**src/rtl/obi_arb_pkg.sv**
```systemverilog
// Shared widths and helpers for the OBI bank arbiter.
package obi_arb_pkg;
    localparam int OBI_DATA_W = 32;
    localparam int OBI_ADDR_W = 32;
    localparam int OBI_BE_W   = 4;

    // Index width that never collapses to zero bits.
    function automatic int clog2_min1(input int n);
        return (n <= 2) ? 1 : $clog2(n);
    endfunction
endpackage

```
**src/rtl/obi_arb_id_fifo.sv**
```systemverilog
// In-flight requester-ID FIFO: push on bank grant, pop on bank rvalid.
// No bypass: a full FIFO stays full for the whole cycle even if it pops.
module obi_arb_id_fifo
    import obi_arb_pkg::*;
#(
    parameter int W     = 2,
    parameter int DEPTH = 2
) (
    input  logic         clk_i,
    input  logic         rst_ni,
    input  logic         push_i,
    input  logic         pop_i,
    input  logic [W-1:0] data_i,
    output logic [W-1:0] head_o,
    output logic         full_o,
    output logic         empty_o
);
    localparam int PW = clog2_min1(DEPTH);
    localparam int CW = $clog2(DEPTH + 1);

    logic [W-1:0]  r_mem [DEPTH];
    logic [PW-1:0] r_wr;
    logic [PW-1:0] r_rd;
    logic [CW-1:0] r_cnt;
    logic          w_push;
    logic          w_pop;

    assign full_o  = (r_cnt == CW'(DEPTH));
    assign empty_o = (r_cnt == '0);
    assign w_push  = push_i & ~full_o;
    assign w_pop   = pop_i & ~empty_o;
    assign head_o  = r_mem[r_rd];

    function automatic logic [PW-1:0] ptr_inc(input logic [PW-1:0] p);
        return (p == PW'(DEPTH - 1)) ? '0 : p + PW'(1);
    endfunction

    // Pointer/count bookkeeping; simultaneous push+pop leaves the count alone.
    always_ff @(posedge clk_i) begin
        if (!rst_ni) begin
            r_wr  <= '0;
            r_rd  <= '0;
            r_cnt <= '0;
        end else begin
            if (w_push) begin
                r_mem[r_wr] <= data_i;
                r_wr        <= ptr_inc(r_wr);
            end
            if (w_pop) r_rd <= ptr_inc(r_rd);
            case ({w_push, w_pop})
                2'b10:   r_cnt <= r_cnt + CW'(1);
                2'b01:   r_cnt <= r_cnt - CW'(1);
                default: r_cnt <= r_cnt;
            endcase
        end
    end
endmodule

```
**src/rtl/obi_bank_arbiter.sv**
```systemverilog
// Round-robin arbiter sharing one OBI bank port between NUM_PORTS requesters.
// Request and response paths are purely combinational.
// Optional contention counter: define OBI_ARB_CONFLICT_CNT_EN.
module obi_bank_arbiter
    import obi_arb_pkg::*;
#(
    parameter int NUM_PORTS = 4,
    parameter int MAX_OUTST = 2
) (
    input  logic                                  clk_i,
    input  logic                                  rst_ni,
    input  logic [NUM_PORTS-1:0]                  req_i,
    input  logic [NUM_PORTS-1:0]                  we_i,
    input  logic [NUM_PORTS-1:0][OBI_BE_W-1:0]    be_i,
    input  logic [NUM_PORTS-1:0][OBI_ADDR_W-1:0]  addr_i,
    input  logic [NUM_PORTS-1:0][OBI_DATA_W-1:0]  wdata_i,
    output logic [NUM_PORTS-1:0]                  gnt_o,
    output logic [NUM_PORTS-1:0]                  rvalid_o,
    output logic [NUM_PORTS-1:0][OBI_DATA_W-1:0]  rdata_o,
    output logic                                  mem_req_o,
    output logic                                  mem_we_o,
    output logic [OBI_BE_W-1:0]                   mem_be_o,
    output logic [OBI_ADDR_W-1:0]                 mem_addr_o,
    output logic [OBI_DATA_W-1:0]                 mem_wdata_o,
    input  logic                                  mem_gnt_i,
    input  logic                                  mem_rvalid_i,
    input  logic [OBI_DATA_W-1:0]                 mem_rdata_i,
    output logic                                  err_o
`ifdef OBI_ARB_CONFLICT_CNT_EN
    ,
    output logic [31:0]                           conflict_cnt_o
`endif
);
    localparam int IW = clog2_min1(NUM_PORTS);

    logic [IW-1:0] r_ptr;
    logic          r_err;
    logic [IW-1:0] w_win;
    logic [IW-1:0] w_idx;
    logic          w_found;
    logic          w_grant;
    logic          w_pop;
    logic          w_full;
    logic          w_empty;
    logic [IW-1:0] w_head;

    // First requesting port at or above the pointer, wrapping around.
    always_comb begin
        w_found = 1'b0;
        w_win   = '0;
        w_idx   = '0;
        for (int i = 0; i < NUM_PORTS; i++) begin
            w_idx = IW'((int'(r_ptr) + i) % NUM_PORTS);
            if (!w_found && req_i[w_idx]) begin
                w_found = 1'b1;
                w_win   = w_idx;
            end
        end
    end

    assign mem_req_o   = (|req_i) & ~w_full;
    assign w_grant     = mem_req_o & mem_gnt_i;
    assign w_pop       = mem_rvalid_i & ~w_empty;
    assign mem_we_o    = w_found & we_i[w_win];
    assign mem_be_o    = w_found ? be_i[w_win]    : '0;
    assign mem_addr_o  = w_found ? addr_i[w_win]  : '0;
    assign mem_wdata_o = w_found ? wdata_i[w_win] : '0;
    assign err_o       = r_err;

    // One-hot grant back to the winner and rvalid to the FIFO head.
    always_comb begin
        gnt_o    = '0;
        rvalid_o = '0;
        if (w_grant) gnt_o[w_win]   = 1'b1;
        if (w_pop)   rvalid_o[w_head] = 1'b1;
    end

    // Read data is broadcast; consumers qualify it with their rvalid.
    for (genvar p = 0; p < NUM_PORTS; p++) begin : g_rdata
        assign rdata_o[p] = mem_rdata_i;
    end

    // Pointer moves past the winner on grant; error is sticky until reset.
    always_ff @(posedge clk_i) begin
        if (!rst_ni) begin
            r_ptr <= '0;
            r_err <= 1'b0;
        end else begin
            if (w_grant)
                r_ptr <= (w_win == IW'(NUM_PORTS - 1)) ? '0 : w_win + IW'(1);
            if (mem_rvalid_i && w_empty)
                r_err <= 1'b1;
        end
    end

    obi_arb_id_fifo #(
        .W     (IW),
        .DEPTH (MAX_OUTST)
    ) u_id_fifo (
        .clk_i   (clk_i),
        .rst_ni  (rst_ni),
        .push_i  (w_grant),
        .pop_i   (w_pop),
        .data_i  (w_win),
        .head_o  (w_head),
        .full_o  (w_full),
        .empty_o (w_empty)
    );

`ifdef OBI_ARB_CONFLICT_CNT_EN
    logic [31:0] r_conflict;
    assign conflict_cnt_o = r_conflict;

    // Saturating count of issuing cycles with two or more requesters.
    always_ff @(posedge clk_i) begin
        if (!rst_ni)
            r_conflict <= '0;
        else if (mem_req_o && (|(req_i & (req_i - NUM_PORTS'(1)))) && (r_conflict != '1))
            r_conflict <= r_conflict + 32'd1;
    end
`endif
endmodule
```
**config.mk**
```make
export PLATFORM = ihp-sg13g2
export DESIGN_NAME = obi_bank_arbiter
export DESIGN_NICKNAME = d
export VERILOG_FILES = /design/src/rtl/obi_arb_pkg.sv /design/src/rtl/obi_arb_id_fifo.sv /design/src/rtl/obi_bank_arbiter.sv
export SDC_FILE = /design/constraint.sdc
export NUM_CORES = 1
export LEC_CHECK = 0
export ABC_AREA = 1
export BUFFER_PORTS_ARGS = -buffer_cell sg13g2_buf_1
export CAP_MARGIN = 0
export CORE_MARGIN = 30
export CORE_UTILIZATION = 40
export DETAILED_ROUTE_END_ITERATION = 8
export PLACE_DENSITY_LB_ADDON = 0.15
export REMOVE_ABC_BUFFERS = 1
export SLEW_MARGIN = 25
export SYNTH_ARGS = -nofsm -noshare
export SYNTH_HDL_FRONTEND = slang
export SYNTH_SLANG_ARGS = --single-unit
```
**constraint.sdc**
```tcl
create_clock -name clk_i -period 1.9 [get_ports clk_i]
set_input_delay 0.38 -clock clk_i [delete_from_list [all_inputs] [get_ports clk_i]]
set_output_delay 0.38 -clock clk_i [all_outputs]
set_load 0.02 [all_outputs]
```
Word level (Yosys, flattened, before mapping)
Memory sizes are Yosys's and may differ from the RTL's. A register that Yosys moved wholly into a read port is not among the register bits. Index checks and enable logic that the tools add are counted.

Bits in registers: 7. Latch bits: 0. Bits in writable memories: 4. Memory bits (read-only): 0. Output and inout bits: 207. Word-level logic and storage cells: 88. Memories: 1.

Memory list: u_id_fifo.r_mem (depth 2, width 2, rd ports 1, clocked after Yosys merged registers in 1, write ports 1, line obi_arb_id_fifo.sv:21) `logic [W-1:0] r_mem [DEPTH];`.

$add $sub $neg: 8. Multiply operators: 0. Div/mod/pow operators: 0. Order comparisons: 8. Equal/unequal tests: 4. Shift operators: 0. Multiplexer cells: 42. Bitwise logic cells: 8. Reductions and logical operators: 12.

Operators by type and width (count): $bmux 32 s2 (2); $mux 32 (4); $lt 2x3->1 const B (6); $mux 1 (18); $mux 4 (4); $bmux 1 s2 (5); $mux 2 (5); $bmux 4 s2 (1); $add 2x1->2 const B (3); $and 1x1->1 (6); $eq 2x2->1 const B (3); $logic_and 1x1->1 (6); $add 2x2->2 const B (2); $demux 1 s2 (2); $ge 2x1->1 const B (2); $pmux 2 s2 (1); $reduce_or 4->1 (1); $logic_not 1->1 (3); $add 1x1->1 const B (2); $eq 2x1->1 const B (1); $logic_not 2->1 (1); $not 1->1 (2); $reduce_bool 2->1 (1); $sub 2x1->2 const B (1).

Longest topological paths before layout
Word-level depth: 17. Mapped depth: 19. Depth with buffers taken out: 15.

Cells and area by module
Synthesis repeated with hierarchy kept, for this count alone.

Cells, all modules: 900. Area, all modules: 7979.7 µm².

By module, submodules not included: obi_bank_arbiter (times used 1, cells an instance 841, area each 7121.5 µm², seq. area each 147.0 µm²); obi_arb_id_fifo (times used 1, cells an instance 59, area each 858.2 µm², seq. area each 440.9 µm²).

Worst setup path after synthesis
Ideal clock, no wire load.

Path type: input to output. Start: input port req_i[3]. End: output port mem_addr_o[28]. Arrival time: 1395 ps. Data required time: 1520 ps. Slack: 125 ps. Stages: 18. Buffers on the path: 4. Cell sequence: inv_1 -> nand2_1 -> nand2_1 -> nor2_2 -> nor2_2 -> nand2_1 -> nor2_1 -> inv_1 -> nand2_2 -> buf_8 -> nor2_2 -> buf_8 -> buf_8 -> buf_16 -> nand2_2 -> nand2_2 -> nor2_2 -> nor2b_2.

Word-level cells in the longest chain between the ends: 15. Elaborated cells between the ends (all ways): 25. Those cells by class: mux (19); reduce/logical (6).

Ends and longest elaborated chain: start, declared (line obi_bank_arbiter.sv:12) `input logic [NUM_PORTS-1:0] req_i,`; $bmux 1 s2 (line obi_bank_arbiter.sv:54) `if (!w_found && req_i[w_idx]) begin`; $mux 1 (implied by the code) (line obi_bank_arbiter.sv:54); $mux 1 (line obi_bank_arbiter.sv:54); $logic_not 1->1 (line obi_bank_arbiter.sv:54); $logic_and 1x1->1 (line obi_bank_arbiter.sv:54); $mux 1 (line obi_bank_arbiter.sv:54); $logic_not 1->1 (line obi_bank_arbiter.sv:54); $logic_and 1x1->1 (line obi_bank_arbiter.sv:54); $mux 1 (line obi_bank_arbiter.sv:54); $logic_not 1->1 (line obi_bank_arbiter.sv:54); $logic_and 1x1->1 (line obi_bank_arbiter.sv:54); $mux 2 (line obi_bank_arbiter.sv:54); $bmux 32 s2 (line obi_bank_arbiter.sv:66) `assign mem_addr_o = w_found ? addr_i[w_win] : '0;`; $mux 32 (implied by the code) (line obi_bank_arbiter.sv:66); $mux 32 * (line obi_bank_arbiter.sv:66); end, declared (line obi_bank_arbiter.sv:23) `output logic [OBI_ADDR_W-1:0] mem_addr_o,`.

Every way passes the cells marked *; elsewhere a longest branch is shown, timed or not. The select of a mux whose other input is x is not followed.

Worst setup path in the final report
Start: input port req_i[1]. End: output port mem_addr_o[11].

Same word-level chain as after synthesis.

==> results by group <==
Status
  – Status: finished, violations left
  – Failing checks: negative setup slack

Clock tree
  – Max H-tree Level: 1
  – TritonCTS clock tree: done
  – Clock-pin slew on the worst setup and hold paths: 30 ps
  – CTS Hold Buffers Added: 0
  – Worst-skew pair later-pin latency: around 130 ps
  – Clk root buf: buf_8
  – Cts bufs inserted: 3
  – Clock tree buffer depth: 2
  – Sink Count: 12

Timing
  – Slew Limit Fails: 0
  – RSZ-0062 raised after global routing: yes
  – Endpoints failing hold: 0
  – Setup-failing EPs final: 70
  – Final period util: 108%
  – Minimum clock period: about 2100 ps
  – Max-slew headroom: around 90%
  – Worst-Margin Slew: 249 ps
  – Clock Skew: between 1 and 1.5 ps
  – Max Fclk: between 400 and 500 MHz
  – Post-route setup slack: -158 ps
  – Max-fanout violation count: 0

Yosys
  – Synth area leader: nand3_1
  – Post-synthesis sequential area ratio: under 10%
  – Area contributors post-synth: nand3_1 24%, nand2_1 20%, buf_1 12%
  – Xor and xnor area share after synthesis: less than 1%
  – Commonest cells post-synth: 222 x nand2_1, 211 x nand3_1, 135 x buf_1, 79 x nor2_1, 61 x nor2b_1
  – Synth Cell Area: ~8000 um^2
  – Combinational family with the most area after synthesis: simple AND/OR/NAND/NOR gates
  – Synth Warn #: 1
  – Primary FF master, synth: dfrbpq_1
  – Share of the synthesized area in the top cell type: about a quarter
  – Mux share of post-synthesis cell area: less than 1%
  – Cells after Synth: ~900
  – Post-synth cell types: 27
  – Post-synthesis simple-gate area fraction: approximately two thirds
  – Compound-cell area share of the yosys netlist: roughly 1.9%
  – Mean Syn Cell Area: 9.17 um^2
  – Yosys reg bits: 12
  – Most common cell in the netlist: nand2_1

Detailed routing
  – DR WL Metal3: 19400 um
  – Violation count after the first detailed-route iteration: 494
  – Via density: 5.63
  – Detail Route Antenna Nets: 0
  – Routed WL: approximately 41000 um
  – DRT Metal2 WL: about 19000 um
  – DR WL/cell: approximately 34 um
  – Total number of vias: between 6000 and 7000
  – Detailed-route DRC error count: 0
  – Detailed-router iteration count before antenna repair: 4
  – Wire length on Metal4: ~1100 um

Final layout
  – FF/Latch Area: slightly below 600 um^2
  – Final nets: ~1500
  – Post-Layout Cell Count: between 1000 and 1500
  – Area occupied by multi-input gates: a little over 6000 um^2
  – Antenna diode count: 0
  – Synth-to-Final Area Change: 54.3%
  – Fillers: around 1200
  – Share of cells above drive strength 1: ~30%

GRT
  – GRT Total Usage: 12.5%
  – Largest net degree at the start of global routing: 9
  – First-pass GRT wire length: 56000 um
  – Vias in the first global route: a little under 7000
  – Initial antenna violation count: 0
  – Gr ovfl total: 0

Critical path
  – CP startpoint kind: input pin
  – Setup CP Type: input pin to output port
  – CP required: between 1500 and 2000 ps
  – CP Max Fanout: 8
  – CP Capture Type: output port
  – Critical Path AT: roughly 1700 ps

Placed design
  – Placed cell count: 1200
  – Routability congestion estimate from global placement: ~0.66
  – DP HPWL: 35300 um
  – PortBufs: approximately 360

Floorplan
  – Overall die width: ~200 um
  – Tapcell Cnt: 0
  – Die Span Y: about 200 um
  – Core area: a little under 20000 um^2
  – Rows: 37
  – IO Pins: about 520
  – Initial Utilization: 40.8%
  – DIE AREA: just over 40000 um^2

Min path
  – Worst Hold Class: flip-flop to flip-flop

Flow run
  – Max-cap violations: 0
## logic make-up after synthesis
group	Yosys count
DFF	12
xor gates and xnor gates	3
AOI/OAI and AO/OA	17
other	1
muxes	1
and+or+nand+nor	636
buffers and inverters	212
## registers in the layout (all words and copies together), names as in the netlist, named ones only
signal	cells
u_id_fifo.r_cnt	2
u_id_fifo.r_mem	4
err_o	1
u_id_fifo.r_wr	1
r_ptr	2
u_id_fifo.r_rd	1
## critical path, stage by stage
cell     delay [ps]
buf_2            70
nand2_2          60
nand2_2          60
nand2_2          50
inv_2            40
nor2_1           50
nor2_2           60
nand3_1         180
nor2_2          180
buf_8           150
buf_2           110
nand2_1          50
nand2_1          40
nor2_1           30
nor2b_1          50
buf_2           110
## worst paths after layout
| path | startpoint | endpoint | slack [ps] | cells after the start |
|---|---|---|---|---|
| min | u_id_fifo.r_rd | u_id_fifo.r_rd | 290 | 1 |
| max | req_i[1] | mem_addr_o[11] | -160 | 16 |
| max reg2reg | r_ptr[0] | r_ptr[1] | 260 | 20 |
| min reg2reg | u_id_fifo.r_rd | u_id_fifo.r_rd | 290 | 1 |
## placed cells by master, fill, tap and decap left out
master	instances
a21oi_1	11
inv_1	14
nor3_2	2
nor2_1	44
inv_8	1
nor2_2	51
a21oi_2	1
nand2_2	119
nor2b_2	12
xor2_1	2
buf_1	341
xnor2_1	1
nand3_1	211
nor2b_1	59
buf_2	93
nand4_1	1
dfrbpq_1	11
nand3b_1	1
nand2_1	130
buf_4	10
inv_2	4
buf_16	14
nor3_1	2
tiehi	12
o21ai_1	5
buf_8	65
nand2b_1	4
mux2_1	1
dfrbpq_2	1
## cell type report
cell class                      instances  share of cell area [%]
Timing Repair Buffer                  520                    44.6
Clock buffer                            3                   0.567
Multi-Input combinational cell        657                    48.5
Inverter                               19                   0.989
Sequential cell                        12                    4.73
Tie cell                               12                   0.698
## layer usage
layer | share of wire (%) | GRT usage [%]
Metal5 | 4.6 | 2.20
Metal4 | 2.6 | 0.0741
Metal3 | 47 | 21.7
Metal2 | 46 | 26.1
## per-stage QoR
step | instance area (um^2) | TNS [ps] | setup slack [ps] | hold WS, ps | util, %
finish | 12500 | -8080 | -158 | 286 | 63.0
global route | 12500 | -16790 | -279 | 304 | 63.0
CTS | 11900 | -6650 | -123 | 291 | 60.1
detailed placement | 10800 | -11900 | -229 | 284 | 54.3
global placement | 10800 | -10010 | -203 | 276 | 54.3
floorplan | 6350 | -270300 | -3750 | 262 | -
## repair_timing
item | 4_1_cts | 5_1_grt
endpoints found under the setup margin | 72 | 73
resized for setup | 219 | 79
pin swaps | 17 | 20
endpoints found under the hold margin | 0 | 0
setup buffers | 8 | 14
Power is left out: the tool's default activity adds up to more than one toggle a clock period on the data nets, which glitch-free logic cannot reach.
